$ cat src/rtl/pipe_pkg.sv
// Shared types for the pipeline hazard controller: FSM states, forwarding
// select encoding and the PC-aliased register index.
package pipe_pkg;

  typedef enum logic [0:0] {
    RUN     = 1'b0,
    BR_WAIT = 1'b1
  } state_t;

  typedef enum logic [1:0] {
    FWD_RF = 2'b00,
    FWD_W  = 2'b01,
    FWD_M  = 2'b10
  } fwd_t;

  localparam logic [3:0] PC_REG = 4'd15;

endpackage

$ cat src/rtl/pipe_hazard_ctrl_fwd_sel.sv
// ALU operand forwarding select for one execute-stage source operand.
// Purely combinational; the memory-stage producer wins over writeback.
module fwd_sel
  import pipe_pkg::*;
#(
  parameter logic [3:0] PC_REG_IDX = PC_REG
) (
  input  logic [3:0] ra_e_i,
  input  logic       use_e_i,
  input  logic [3:0] wa3_m_i,
  input  logic       reg_write_m_i,
  input  logic [3:0] wa3_w_i,
  input  logic       reg_write_w_i,
  output fwd_t       sel_o
);

  always_comb begin
    sel_o = FWD_RF;
    // PC reads come from the PC path, never from a bypass.
    if (use_e_i && (ra_e_i != PC_REG_IDX)) begin
      if (reg_write_m_i && (wa3_m_i == ra_e_i)) begin
        sel_o = FWD_M;
      end else if (reg_write_w_i && (wa3_w_i == ra_e_i)) begin
        sel_o = FWD_W;
      end
    end
  end

endmodule

$ cat src/rtl/pipe_hazard_ctrl.sv
// Stall/flush/forward controller: E-stage source copy, load-use detect,
// branch-wait FSM freezing fetch until PCSrcW, and a saturating stall counter.
module pipe_hazard_ctrl
  import pipe_pkg::*;
#(
  parameter int         CNT_W  = 16,
  parameter logic [3:0] PC_REG = 4'd15
) (
  input  logic             clk,
  input  logic             rst,
  input  logic [3:0]       ra1D,
  input  logic [3:0]       ra2D,
  input  logic             useRa1D,
  input  logic             useRa2D,
  input  logic             PCSrcD,
  input  logic             regWriteE,
  input  logic             memToRegE,
  input  logic [3:0]       WA3E,
  input  logic             regWriteM,
  input  logic [3:0]       WA3M,
  input  logic             regWriteW,
  input  logic             PCSrcW,
  input  logic [3:0]       WA3W,
  output logic             stallF,
  output logic             stallD,
  output logic             flushD,
  output logic             flushE,
  output logic [1:0]       fwdAE,
  output logic [1:0]       fwdBE,
  output logic             busy,
  output logic [CNT_W-1:0] stallCount
);

  state_t           state_q, state_d;
  logic [3:0]       ra1E_q, ra2E_q;
  logic             use1E_q, use2E_q;
  logic [CNT_W-1:0] stall_cnt_q, stall_cnt_d;
  logic             ld_stall;
  fwd_t             fwd_a, fwd_b;

  assign ld_stall = regWriteE && memToRegE &&
                    ((useRa1D && (WA3E == ra1D) && (ra1D != PC_REG)) ||
                     (useRa2D && (WA3E == ra2D) && (ra2D != PC_REG)));

  always_comb begin
    state_d = state_q;
    stallF  = 1'b0;
    stallD  = 1'b0;
    flushD  = 1'b0;
    flushE  = 1'b0;
    case (state_q)
      RUN: begin
        // PCSrcW drives the PC mux, so fetch must never be held that cycle.
        stallF = ld_stall && !PCSrcW;
        stallD = ld_stall;
        flushE = ld_stall;
        if (PCSrcD && !ld_stall) begin
          state_d = BR_WAIT;
        end
      end
      BR_WAIT: begin
        stallF = !PCSrcW;
        flushD = 1'b1;
        if (PCSrcW) begin
          state_d = RUN;
        end
      end
      default: state_d = RUN;
    endcase
  end

  always_comb begin
    stall_cnt_d = stall_cnt_q;
    if (stallF && (stall_cnt_q != {CNT_W{1'b1}})) begin
      stall_cnt_d = stall_cnt_q + CNT_W'(1);
    end
  end

  always_ff @(posedge clk) begin
    if (rst) begin
      state_q     <= RUN;
      ra1E_q      <= 4'd0;
      ra2E_q      <= 4'd0;
      use1E_q     <= 1'b0;
      use2E_q     <= 1'b0;
      stall_cnt_q <= '0;
    end else begin
      state_q     <= state_d;
      stall_cnt_q <= stall_cnt_d;
      // A bubble only drops the read enables; stale addresses are harmless.
      if (flushE) begin
        use1E_q <= 1'b0;
        use2E_q <= 1'b0;
      end else begin
        ra1E_q  <= ra1D;
        ra2E_q  <= ra2D;
        use1E_q <= useRa1D;
        use2E_q <= useRa2D;
      end
    end
  end

  fwd_sel #(.PC_REG_IDX(PC_REG)) u_fwd_a (
    .ra_e_i       (ra1E_q),
    .use_e_i      (use1E_q),
    .wa3_m_i      (WA3M),
    .reg_write_m_i(regWriteM),
    .wa3_w_i      (WA3W),
    .reg_write_w_i(regWriteW),
    .sel_o        (fwd_a)
  );

  fwd_sel #(.PC_REG_IDX(PC_REG)) u_fwd_b (
    .ra_e_i       (ra2E_q),
    .use_e_i      (use2E_q),
    .wa3_m_i      (WA3M),
    .reg_write_m_i(regWriteM),
    .wa3_w_i      (WA3W),
    .reg_write_w_i(regWriteW),
    .sel_o        (fwd_b)
  );

  assign fwdAE      = fwd_a;
  assign fwdBE      = fwd_b;
  assign busy       = (state_q != RUN);
  assign stallCount = stall_cnt_q;

endmodule

$ cat config.mk
export PLATFORM = asap7
export DESIGN_NAME = pipe_hazard_ctrl
export DESIGN_NICKNAME = d
export VERILOG_FILES = /design/src/rtl/pipe_pkg.sv /design/src/rtl/pipe_hazard_ctrl_fwd_sel.sv /design/src/rtl/pipe_hazard_ctrl.sv
export SDC_FILE = /design/constraint.sdc
export NUM_CORES = 1
export LEC_CHECK = 0
export ABC_CLOCK_PERIOD_IN_PS = 326
export BUFFER_PORTS_ARGS = -buffer_cell BUFx2_ASAP7_75t_R
export CORE_UTILIZATION = 40
export CORNER = TC
export CTS_CLUSTER_DIAMETER = 25
export DETAILED_ROUTE_END_ITERATION = 12
export GPL_ROUTABILITY_DRIVEN = 0
export PLACE_DENSITY = 0.67
export SYNTH_ARGS = -nofsm -noshare
export SYNTH_HDL_FRONTEND = slang
export SYNTH_SLANG_ARGS = --single-unit
$ cat constraint.sdc
# times in ps, capacitances in fF
create_clock -name clk -period 326 [get_ports clk]
set_clock_uncertainty 10 [all_clocks]
set_input_delay 0 -clock clk [delete_from_list [all_inputs] [get_ports clk]]
set_output_delay 0 -clock clk [all_outputs]
set_load 5 [all_outputs]
Word-level counts from Yosys, hierarchy flattened
Index checks and enable logic that the tools add are counted.
{"block": "op_classes", "muxes": 12, "n_addsub": 1, "bitwise": 1, "n_reduce_logical": 19, "eq_ne": 11}
{"op": "== test 4 bit", "n": 6}
{"op": "adder 16 x 1 -> 16 bit (second input constant)", "n": 1}
{"op": "inequality test 16 bit (second input constant)", "n": 1}
{"op": "inequality test 4 bit (second input constant)", "n": 4}
{"op": "logical AND 1 bit", "n": 15}
{"op": "2-to-1 mux 2 bit", "n": 4}
{"op": "2-to-1 mux 1 bit", "n": 6}
{"op": "case mux 1 bit (2 select lines)", "n": 2}
{"op": "logical NOT 1 bit", "n": 2}
{"op": "OR reduction 2 bit", "n": 1}
{"op": "logical OR 1 bit", "n": 1}
{"op": "NOT 1 bit", "n": 1}
{"block": "totals", "output_inout_bits": 25, "inputBits": 30, "ff_bits": 27, "elab_cells": 50}

Depth between registers and ports, before layout
Gate-level depths: netlist (run 1).
{"block": "logic_depth", "word_depth": 9, "mapped_depth": 8, "depth_no_buf": 6}

By module
A second synthesis (run 1) with hierarchy kept.
{"block": "hier_totals", "cells_unflattened": 218, "hier_area_um2": 26.288}
{"module": "pipe_hazard_ctrl", "area_per_inst_um2": 22.001, "instances": 1, "cells_per_inst": 180, "seq_area_each_um2": 7.873}
{"module": "fwd_sel", "area_per_inst_um2": 2.143, "instances": 2, "cells_per_inst": 19, "seq_area_each_um2": 0.000}

Worst setup path after synthesis (run 1)
OpenSTA, ideal clock, no wires.
{"block": "synth_path", "path_type": "flip-flop to flip-flop", "start": "register stall_cnt_q[1], in the netlist stallCount[1]", "end": "register stall_cnt_q[2], in the netlist stallCount[2]", "synth_period_minus_slack_ps": 320.8, "required_time_ps": 295.9, "n_path_buf": 1, "slack_ps": 5.2, "arrival_time_ps": 290.6, "setup_time_ps": 20.1, "stages_incl_launch_ff": 8, "cell_sequence": "DFFHQNx1 OR5x1 NOR3x2 AND5x2 AOI211x1 BUFx6f NAND2x1 AND3x2"}
{"block": "synth_via", "elab_chain_cells": 2, "elab_cells_between_ends": 3, "cone_classes": "1 x add/sub; 1 x eq/ne; 1 x reduce/logical"}
{"item": "from (decl)", "line": "pipe_hazard_ctrl.sv:37", "rtl": "logic [CNT_W-1:0] stall_cnt_q, stall_cnt_d;"}
{"item": "from (signal assigned)", "line": "pipe_hazard_ctrl.sv:89", "rtl": "stall_cnt_q <= stall_cnt_d;"}
{"item": "branches (longest 2 deep; another with adder 16 x 1 -> 16 bit)"}
Several ways; the timed one is not identified.
A chain may end at the register's enable or synchronous reset.

Worst setup path after layout (run 1)
{"block": "layout_path", "start": "register stall_cnt_q[2], in the netlist stallCount[2]", "end": "register stall_cnt_q[15], in the netlist stallCount[15]"}
Same word-level chain as after synthesis.

==> impl_metrics.env, run 1 <==
export IMPL_worstHoldPathType="primary input to flop"
export IMPL_grt_max_degree=22
export IMPL_num_rows=29
export IMPL_die_w_um=9.92
export IMPL_worst_r2r_cell_count=8
export IMPL_fillers=332
export IMPL_status="finished clean"
export IMPL_ctsLongestPathBuffers=2
export IMPL_diodes=0
export IMPL_hpwl_um=391
export IMPL_multiInputGateArea_sq_um=15.3
export IMPL_vias=2013
export IMPL_reg2reg_from="stallCount[2]"
export IMPL_fmax_mhz=3140
export IMPL_drt_iter0_drc=48
export IMPL_area_delta_synth_final_pct=32.8
export IMPL_p_leak_nw=29.3
export IMPL_first_global_vias=2001
export IMPL_viasPerCell=5.87
export IMPL_ios=55
export IMPL_core_area_sq_um=61.7
export IMPL_path_max_fanout=6
export IMPL_layout_common_cells="BUFx2, DFFHQNx1, INVx1"
export IMPL_grt_pass1_wl_um=829
export IMPL_whs_path_depth=6
export IMPL_wl_per_cell_um=1.48
export IMPL_drive_above_1_share_pct=51.6
export IMPL_grt_util_all_layers_pct=6.39
export IMPL_rsz0062_at_grt="no"
export IMPL_synth_avg_cell_area_sq_um=0.126
export IMPL_maxCapViolCount=0
export IMPL_hp_start="PCSrcD"
export IMPL_synth_cells=199
export IMPL_timing_rr_end="stallCount[15]"
export IMPL_clock_latency_ps=54
export IMPL_synth_seq_cells=27
export IMPL_place_area_sq_um=30.4
export IMPL_hold_end="busy"
export IMPL_final_net_count=316
export IMPL_cts_made_buffers=3
export IMPL_syn_area_sq_um=25.1
export IMPL_finalCritPeriodShare_pct=97.8
export IMPL_peakVddDrop_mv=2.34
export IMPL_synth_seq_area_share_pct=31.3
export IMPL_setup_violations=0
export IMPL_wl_m2_um=196
export IMPL_rrSetupSlack_ps=7
export IMPL_dr_wl_m3_um=236
export IMPL_clockRootBuffer="BUFx2"
export IMPL_synth_distinct_cells=31
export IMPL_path_clk_slew_ps=53
export IMPL_instances_no_fill=343
export IMPL_drv_slew=0
export IMPL_port_buffers=54
export IMPL_die_h_um=9.92
export IMPL_final_hold_violation_count=0
export IMPL_start_util_pct=40.7
export IMPL_tightest_slew_ps=137
export IMPL_dp_cells=307
export IMPL_m4_length_um=31
export IMPL_crit_type="flop to flop"
export IMPL_synthesis_nets=229
export IMPL_drc=0
export IMPL_cts_tree="built"
export IMPL_crit_path_end_kind="flop"
export IMPL_layout_min_cycle_time_ps=319
export IMPL_ys_warnings_count=1
export IMPL_arrival_ps=350
export IMPL_tns_ps=0
export IMPL_final_common_cell="BUFx2"
export IMPL_drt_total_wl_um=506
export IMPL_dr_pass1_iters=2
export IMPL_gr_total_overflow=0
export IMPL_start_kind="flop"
export IMPL_cts_sinks=27
export IMPL_drtAntennaViolNets=0
export IMPL_die_area_sq_um=98.5
export IMPL_power_density_mw_per_mm2=6670
export IMPL_ff_latch_area_sq_um=7.87
export IMPL_final_area_sq_um=33.4
export IMPL_cts_setup_buffers=0
export IMPL_slew_headroom_pct=57.3
export IMPL_cts_htree_levels=1
export IMPL_required_ps=357
## how the worst max path moves through the flow
stage | from | endpoint | slack [ps] | cells past startpoint
finish | stallCount[2] | stallCount[15] | 7 | 8
detailed placement | stallCount[1] | stallCount[7] | 12 | 7
global route | stallCount[2] | stallCount[15] | 3 | 8
CTS | stallCount[1] | stallCount[15] | 7 | 8
floorplan | stallCount[1] | stallCount[2] | 5 | 7
global placement | stallCount[1] | stallCount[7] | 17 | 7
## timing repair
item / 4_1_cts / 5_1_grt
resized for setup: 0 / 0
endpoints found under the hold margin: 20 / 1
setup endpoints to repair: 0 / 1
hold buffers: 31 / 1
## power by group
part | leakage [nW] | internal, mW | switching (mW) | total, mW
logic | 22.4 | 0.0272 | 0.0206 | 0.0478
registers | 6.01 | 0.0993 | 0.00348 | 0.103
clock network | 0.921 | 0.0399 | 0.0319 | 0.0719
## per-stage QoR
step	util [%]	total power, mW	worst slack, ps	hold WS [ps]
6_report	54.0	0.222	7.24	1.22
5_1_grt	54.0	0.227	2.63	0.566
4_1_cts	53.9	0.222	6.80	0.0615
3_5_place_dp	49.2	0.149	12.0	16.4
3_3_place_gp	49.2	0.148	16.7	16.3
2_1_floorplan	-	0.137	5.22	-2.97
## synthesized netlist by cell type
| cell type | n | area [sq um] |
|---|---|---|
| OAI22x1 | 1 | 0.146 |
| AOI211x1 | 1 | 0.175 |
| OR4x1 | 7 | 0.714 |
| OA31x2 | 1 | 0.219 |
| NOR2x1 | 8 | 0.700 |
| NAND3x1 | 2 | 0.321 |
| OR2x2 | 2 | 0.175 |
| OA21x2 | 3 | 0.306 |
| AND5x1 | 2 | 0.233 |
| OAI21x1 | 4 | 0.467 |
| NOR3x1 | 1 | 0.160 |
| XOR2x2 | 8 | 1.28 |
| OA211x2 | 9 | 1.05 |
| AND2x2 | 8 | 0.700 |
| BUFx3 | 1 | 0.0875 |
| AND5x2 | 1 | 0.292 |
| AND3x1 | 7 | 0.612 |
| OR5x1 | 1 | 0.117 |
| DFFHQNx1 | 27 | 7.87 |
| NOR3x2 | 1 | 0.292 |
| AOI21x1 | 4 | 0.467 |
| NAND2x1 | 23 | 2.01 |
| AND4x1 | 5 | 0.510 |
| AND3x2 | 8 | 0.816 |
| OR3x1 | 3 | 0.262 |
| XNOR2x2 | 11 | 1.76 |
| BUFx6f | 2 | 0.292 |
| AO21x1 | 16 | 1.40 |
| INVx1 | 25 | 1.09 |
| AO221x1 | 1 | 0.146 |
| BUFx2 | 6 | 0.437 |
## area by class of cell
type	count	area share, %
inverters	25	3.28
flip-flops and latches	27	23.6
well taps	58	5.07
multi-input cells	138	46.0
repair buffers	91	20.1
clock buffers	4	1.97
## registers in the layout (all words and copies together) (netlist names)
register    count
use1E_q         1
stallCount     16
use2E_q         1
busy            1
ra1E_q          4
ra2E_q          4
## kinds of logic (layout without fill, tap and decap cells)
logic type	after synthesis	after routing	synth area share, %
buffers and inverters	34	120	7.60
xor gates and xnor gates	19	19	12.1
and+or+nand+nor	79	79	31.5
DFF	27	27	31.3
AOI/OAI and AO/OA	40	40	17.4
## routing by layer
layer | up-vias | global-route usage [%] | share of wire (%)
M7 | - | 0 | 0
M3 | 102 | 12.9 | 47
M6 | 0 | 0 | 0
M1 | 845 | - | -
M5 | 0 | 4.06 | 8.1
M4 | 41 | 0.993 | 6.1
M2 | 1025 | 13.2 | 39
## critical path: stages (launching register included)
cell and delay, ps:
DFFHQNx1 63, OR5x1 66, NOR3x2 20, BUFx3 26
NAND2x1 15, OR3x1 40, OR3x1 33, AOI21x1 12
BUFx2 19
(Power assumes the default switching activity.)
==> inputs of run 2 (changes only) <==
--- a/config.mk
+++ b/config.mk
@@ -5,14 +5,16 @@
 export SDC_FILE = /design/constraint.sdc
 export NUM_CORES = 1
 export LEC_CHECK = 0
+export ABC_AREA = 1
 export ABC_CLOCK_PERIOD_IN_PS = 326
 export BUFFER_PORTS_ARGS = -buffer_cell BUFx2_ASAP7_75t_R
+export CORE_MARGIN = 1
 export CORE_UTILIZATION = 40
 export CORNER = TC
 export CTS_CLUSTER_DIAMETER = 25
 export DETAILED_ROUTE_END_ITERATION = 12
 export GPL_ROUTABILITY_DRIVEN = 0
-export PLACE_DENSITY = 0.67
+export PLACE_DENSITY = 0.66
 export SYNTH_ARGS = -nofsm -noshare
 export SYNTH_HDL_FRONTEND = slang
 export SYNTH_SLANG_ARGS = --single-unit
==> constraint.sdc (replaced) <==
# times in ps, capacitances in fF
create_clock -name clk -period 326 [get_ports clk]
set_clock_uncertainty 10 [all_clocks]
set_input_delay 0 -clock clk [delete_from_list [all_inputs] [get_ports clk]]
set_output_delay 0 -clock clk [all_outputs]
set_load 0.5 [all_outputs]
==> run 2 against run 1 <==
Count of clock-buffer cells in the layout stayed put; worst hold slack worse by 0.39 ps; maximum frequency is 2.8% higher; largest power group unchanged; core utilization is 2.0 points lower; register-to-register slack better by 9 ps; synthesized cell count is 20% higher.
==> impl_metrics.env, run 2 <==
export IMPL_peakVddDrop_mv=1.59
export IMPL_ys_warnings_count=1
export IMPL_port_buffers=54
export IMPL_synth_top_area_cell="DFFHQNx1"
export IMPL_cts_resized=0
export IMPL_multiInputGateArea_sq_um=20.2
export IMPL_hpwl_um=438
export IMPL_drc=0
export IMPL_start_kind="flop"
export IMPL_clock_latency_ps=52
export IMPL_crit_family="simple AND/OR/NAND/NOR gates"
export IMPL_die_area_sq_um=117
export IMPL_core_area_sq_um=75.6
export IMPL_synth_cells=238
export IMPL_ctsLongestPathBuffers=2
export IMPL_syn_area_sq_um=31.1
export IMPL_cts_htree_levels=1
export IMPL_largest_reg_flops=16
export IMPL_timing_hold_ws_ps=0.825
export IMPL_m4_length_um=41
export IMPL_synth_xor_area_share_pct=16.0
export IMPL_synth_avg_cell_area_sq_um=0.131
export IMPL_path_cells="NOR2x1, NAND2x1, NOR3x2, NAND3x2, NOR2x2, NAND2x2, BUFx6f, NAND3x1, AOI21x1"
export IMPL_setup_violations=0
export IMPL_vias=2210
export IMPL_required_ps=351
export IMPL_dr_wl_m3_um=256
export IMPL_path_max_fanout=7
export IMPL_num_rows=32
export IMPL_tightest_slew_ps=153
export IMPL_gr_total_overflow=0
export IMPL_crit_path_end_kind="flop"
export IMPL_crit_slowest_cell="DFFHQNx1"
export IMPL_synth_main_ff_cell="DFFHQNx1"
export IMPL_final_common_cell="BUFx2"
export IMPL_area_delta_synth_final_pct=26.3
export IMPL_final_hold_violation_count=0
export IMPL_synth_compound_area_share_pct=22.8
export IMPL_tns_ps=0
export IMPL_arrival_ps=335
export IMPL_status="finished clean"
export IMPL_drt_total_wl_um=554
export IMPL_p_sw_mw=0.0559
export IMPL_switching_share_pct=28.4
export IMPL_synth_adder_area_share_pct=0
export IMPL_die_w_um=10.8
export IMPL_synthTopCellsByArea="DFFHQNx1, XOR2x2, AOI21x1"
export IMPL_finalPower_mw=0.197
export IMPL_synth_top_area_share_pct=25.3
export IMPL_start_util_pct=41.2
export IMPL_drt_iter0_drc=17
export IMPL_grt_pass1_wl_um=926
export IMPL_rrSetupSlack_ps=16
export IMPL_wl_m2_um=221
export IMPL_power_frac_comb_pct=26.5
export IMPL_clockRootBuffer="BUFx2"
export IMPL_drive_above_1_share_pct=49.1
export IMPL_yosys_area_share_simple_pct=26.2
export IMPL_seq_power_share_pct=52.2
export IMPL_power_density_mw_per_mm2=5020
export IMPL_pwr_share_clk_pct=21.3
export IMPL_grt_util_all_layers_pct=6.14
export IMPL_finalCritPeriodShare_pct=95.1
export IMPL_crit_path_max_incr_delay_ps=74
export IMPL_ff_latch_area_sq_um=7.87
export IMPL_cts_sinks=27
export IMPL_path_clk_slew_ps=48
export IMPL_slew_headroom_pct=52.1
export IMPL_drv_slew=0
export IMPL_final_net_count=359
export IMPL_yosysMostFrequentCell="AOI21x1"
export IMPL_yosys_top_cells_count="AOI21x1, INVx1, DFFHQNx1, XOR2x2, OAI21x1"
export IMPL_synthesis_nets=268
export IMPL_die_h_um=10.8
export IMPL_synth_seq_area_share_pct=25.3
export IMPL_viasPerCell=5.64
export IMPL_dr_pass1_iters=2
export IMPL_drtAntennaViolNets=0
export IMPL_async_flop_share_pct=0
export IMPL_cts_tree="built"
export IMPL_synth_comb_area_leader="simple AND/OR/NAND/NOR gates"
export IMPL_rsz0062_at_grt="no"
export IMPL_cts_made_buffers=3
export IMPL_wl_per_cell_um=1.41
export IMPL_fillers=403
export IMPL_synth_seq_cells=27
export IMPL_crit_type="flop to flop"
export IMPL_maxCapViolCount=0
export IMPL_synth_distinct_cells=29
export IMPL_fmax_mhz=3230
export IMPL_layout_min_cycle_time_ps=310
export IMPL_layout_common_cells="BUFx2, AOI21x1, INVx1"
export IMPL_diodes=0
export IMPL_worstHoldPathType="primary input to flop"
export IMPL_worst_path_buf_inv=1
export IMPL_grt_max_degree=26
export IMPL_ios=55
export IMPL_p_int_mw=0.141
export IMPL_p_leak_nw=34.0
export IMPL_first_global_vias=2262
-- run 2: cells by family (layout without fill, tap and decap cells) --
group | after synthesis | count (layout)
buffers and inverters | 48 | 138
DFF | 27 | 27
AOI/OAI and AO/OA | 63 | 63
xor gates and xnor gates | 31 | 31
and+or+nand+nor | 69 | 69
-- run 2: layout make-up --
class / count / area share [%]
inverter: 37 / 4.56
multi-input combinational: 163 / 51.4
tap: 64 / 4.75
sequential: 27 / 20.0
timing repair buffer: 97 / 18.5
clock buffer: 4 / 0.742
-- run 2: power by group through the flow --
stage / logic [mW] / clock network, mW / registers (mW)
global placement: 0.0447 / 0 / 0.107
CTS: 0.0526 / 0.0428 / 0.103
finish: 0.0524 / 0.0419 / 0.103
global route: 0.0551 / 0.0448 / 0.103
detailed placement: 0.0451 / 0 / 0.107
floorplan: 0.0335 / 0 / 0.107
-- run 2: final timing paths --
kind,to,cells past startpoint,startpoint
worst min-delay path,use1E_q,5,useRa1D
worst max-delay path,stallCount[1],9,stallCount[5]
worst min register to register,stallCount[15],1,stallCount[15]
worst max register to register,stallCount[1],9,stallCount[5]
-- run 2: timing repair --
item                      4_1_cts  5_1_grt
setup buffers                   0        0
hold endpoints to repair       27        0
hold buffers                   37        0
-- run 2: routing by layer --
| metal | share of wire [%] | GRT usage, % | vias up |
|---|---|---|---|
| M1 | - | - | 946 |
| M2 | 40 | 13.5 | 1139 |
| M3 | 46 | 12.0 | 91 |
| M4 | 7.4 | 2.03 | 34 |
| M5 | 6.1 | 2.37 | 0 |
| M6 | 0 | 0 | 0 |
| M7 | 0 | 0 | - |
-- run 2: stage by stage --
stage          worst slack [ps]  area (sq um)  std cells  util, %
6_report                   16.0          39.3        392     52.0
5_1_grt                   0.843          39.3        392     52.0
4_1_cts                    13.8          39.3        392     52.0
3_5_place_dp               26.1          36.3        351     48.1
3_3_place_gp               32.3          36.3        351     48.1
2_1_floorplan              25.9          31.1        238        -
-- run 2: tightest hold or removal path: cells and delay by family --
family | cells | cell delay (ps)
buffers and inverters | 4 | 69
AND/OR/NAND/NOR | 1 | 14
==> inputs of run 3 (changes only) <==
--- a/config.mk
+++ b/config.mk
@@ -8,13 +8,15 @@
 export ABC_AREA = 1
 export ABC_CLOCK_PERIOD_IN_PS = 326
 export BUFFER_PORTS_ARGS = -buffer_cell BUFx2_ASAP7_75t_R
+export CELL_PAD_IN_SITES_DETAIL_PLACEMENT = 2
+export CELL_PAD_IN_SITES_GLOBAL_PLACEMENT = 2
 export CORE_MARGIN = 1
-export CORE_UTILIZATION = 40
+export CORE_UTILIZATION = 32
 export CORNER = TC
 export CTS_CLUSTER_DIAMETER = 25
 export DETAILED_ROUTE_END_ITERATION = 12
 export GPL_ROUTABILITY_DRIVEN = 0
-export PLACE_DENSITY = 0.66
+export PLACE_DENSITY_LB_ADDON = 0.1
 export SYNTH_ARGS = -nofsm -noshare
 export SYNTH_HDL_FRONTEND = slang
 export SYNTH_SLANG_ARGS = --single-unit
==> run 3 against run 2 <==
Sequential cell count did not move; non-clock buffer count rose by 1; via count barely moved; core utilization fell by 11 points; worst hold slack improved by 4.1 ps; count of clock-buffer cells in the layout did not move; global-route usage barely moved; clock power rose by 3%; critical path depth did not move; critical endpoint is now stallCount[10].
==> impl_metrics.env, run 3 (synthesis gave the netlist of run 2 again) <==
export IMPL_status="finished clean"
export IMPL_cts_made_buffers=3
export IMPL_required_ps=352
export IMPL_clock_latency_ps=53
export IMPL_tightest_slew_ps=156
export IMPL_cts_htree_levels=1
export IMPL_vias=2209
export IMPL_grt_util_all_layers_pct=6.14
export IMPL_seq_power_share_pct=51.7
export IMPL_arrival_ps=331
export IMPL_drc=0
export IMPL_worst_r2r_cell_count=9
export IMPL_clockRootBuffer="BUFx2"
export IMPL_final_net_count=360
export IMPL_rsz0062_at_grt="no"
export IMPL_core_area_sq_um=95.5
export IMPL_whs_path_depth=5
export IMPL_power_density_mw_per_mm2=5040
export IMPL_dp_cells=359
export IMPL_cts_sinks=27
export IMPL_hpwl_um=521
export IMPL_place_area_sq_um=36.5
export IMPL_final_common_cell="BUFx2"
export IMPL_die_h_um=11.9
export IMPL_gr_total_overflow=0
export IMPL_start_kind="flop"
export IMPL_fillers=642
export IMPL_layout_common_cells="BUFx2, AOI21x1, INVx1"
export IMPL_drive_above_1_share_pct=49.2
export IMPL_num_rows=36
export IMPL_setup_violations=0
export IMPL_fmax_mhz=3280
export IMPL_die_area_sq_um=141
export IMPL_wl_per_cell_um=1.64
export IMPL_die_w_um=11.9
export IMPL_final_hold_violation_count=0
export IMPL_port_buffers=54
export IMPL_crit_path_end_kind="flop"
export IMPL_cts_tree="built"
export IMPL_maxCapViolCount=0
export IMPL_drt_total_wl_um=657
export IMPL_tns_ps=0
export IMPL_diodes=0
export IMPL_largest_reg_flops=16
export IMPL_instances_no_fill=401
export IMPL_finalCritPeriodShare_pct=93.4
export IMPL_slew_headroom_pct=51.3
export IMPL_ctsLongestPathBuffers=2
export IMPL_power_frac_comb_pct=26.7
export IMPL_p_leak_nw=33.7
export IMPL_grt_max_degree=26
export IMPL_dr_pass1_iters=3
export IMPL_first_global_vias=2441
export IMPL_timing_hold_ws_ps=4.91
export IMPL_crit_type="flop to flop"
export IMPL_ios=55
export IMPL_cts_setup_buffers=0
export IMPL_pwr_share_clk_pct=21.6
export IMPL_path_max_fanout=8
export IMPL_p_int_mw=0.141
export IMPL_path_clk_slew_ps=49
export IMPL_layout_min_cycle_time_ps=305
export IMPL_p_sw_mw=0.0577
export IMPL_viasPerCell=5.51
export IMPL_final_area_sq_um=39.5
export IMPL_worstHoldPathType="primary input to flop"
export IMPL_area_delta_synth_final_pct=26.9
export IMPL_drv_slew=0
export IMPL_switching_share_pct=29.0
export IMPL_peakVddDrop_mv=1.32
export IMPL_start_util_pct=32.6
export IMPL_drtAntennaViolNets=0
export IMPL_grt_pass1_wl_um=1110
export IMPL_drt_iter0_drc=37
export IMPL_final_core_util_pct=41.4
==> run 3: area by class of cell <==
class                      count  area [sq um]  share of cell area, %
tap                           72          2.10                   5.31
multi-input combinational    163          20.2                   51.2
inverter                      37          1.79                   4.54
clock buffer                   4         0.292                  0.738
timing repair buffer          98          7.23                   18.3
sequential                    27          7.87                   19.9
==> run 3: power groups by stage <==
stage	Sequential, mW	Combinational (mW)	Clock [mW]
2_1_floorplan	0.107	0.0335	0
3_3_place_gp	0.107	0.0456	0
4_1_cts	0.103	0.0535	0.0449
3_5_place_dp	0.108	0.0458	0
5_1_grt	0.103	0.0563	0.0476
6_report	0.103	0.0531	0.0431
==> run 3: worst paths after layout <==
check,start,endpoint,slack (ps)
worst min-delay path,PCSrcD,busy,5
worst min register to register,stallCount[15],stallCount[15],45
worst max-delay path,stallCount[1],stallCount[10],21
worst max register to register,stallCount[1],stallCount[10],21
==> run 3: metrics by stage <==
step | total power [mW] | worst slack, ps
floorplan | 0.141 | 25.9
global placement | 0.153 | 39.0
detailed placement | 0.153 | 34.1
CTS | 0.201 | 20.4
global route | 0.207 | 9.28
finish | 0.199 | 21.4
==> run 3: critical path, cell delays in order, from the launching register on <==
cell	delay, ps
DFFHQNx1	77
NOR2x2	22
NAND2x2	23
NOR3x2	24
NAND3x2	21
NOR2x2	18
NAND2x2	23
BUFx3	37
NAND3x1	16
AOI21x1	14
==> run 3: per-layer routing <==
layer  GRT usage, %  routed length [um]
M2             14.6                 297
M3             11.8                 295
M7                0                   0
M5             1.66                  26
M6                0                   0
M4             1.86                  37
==> run 3: repair_timing <==
action / CTS / global route
resized for setup: 0 / 0
hold buffers: 38 / 0
endpoints found under the hold margin: 27 / 0
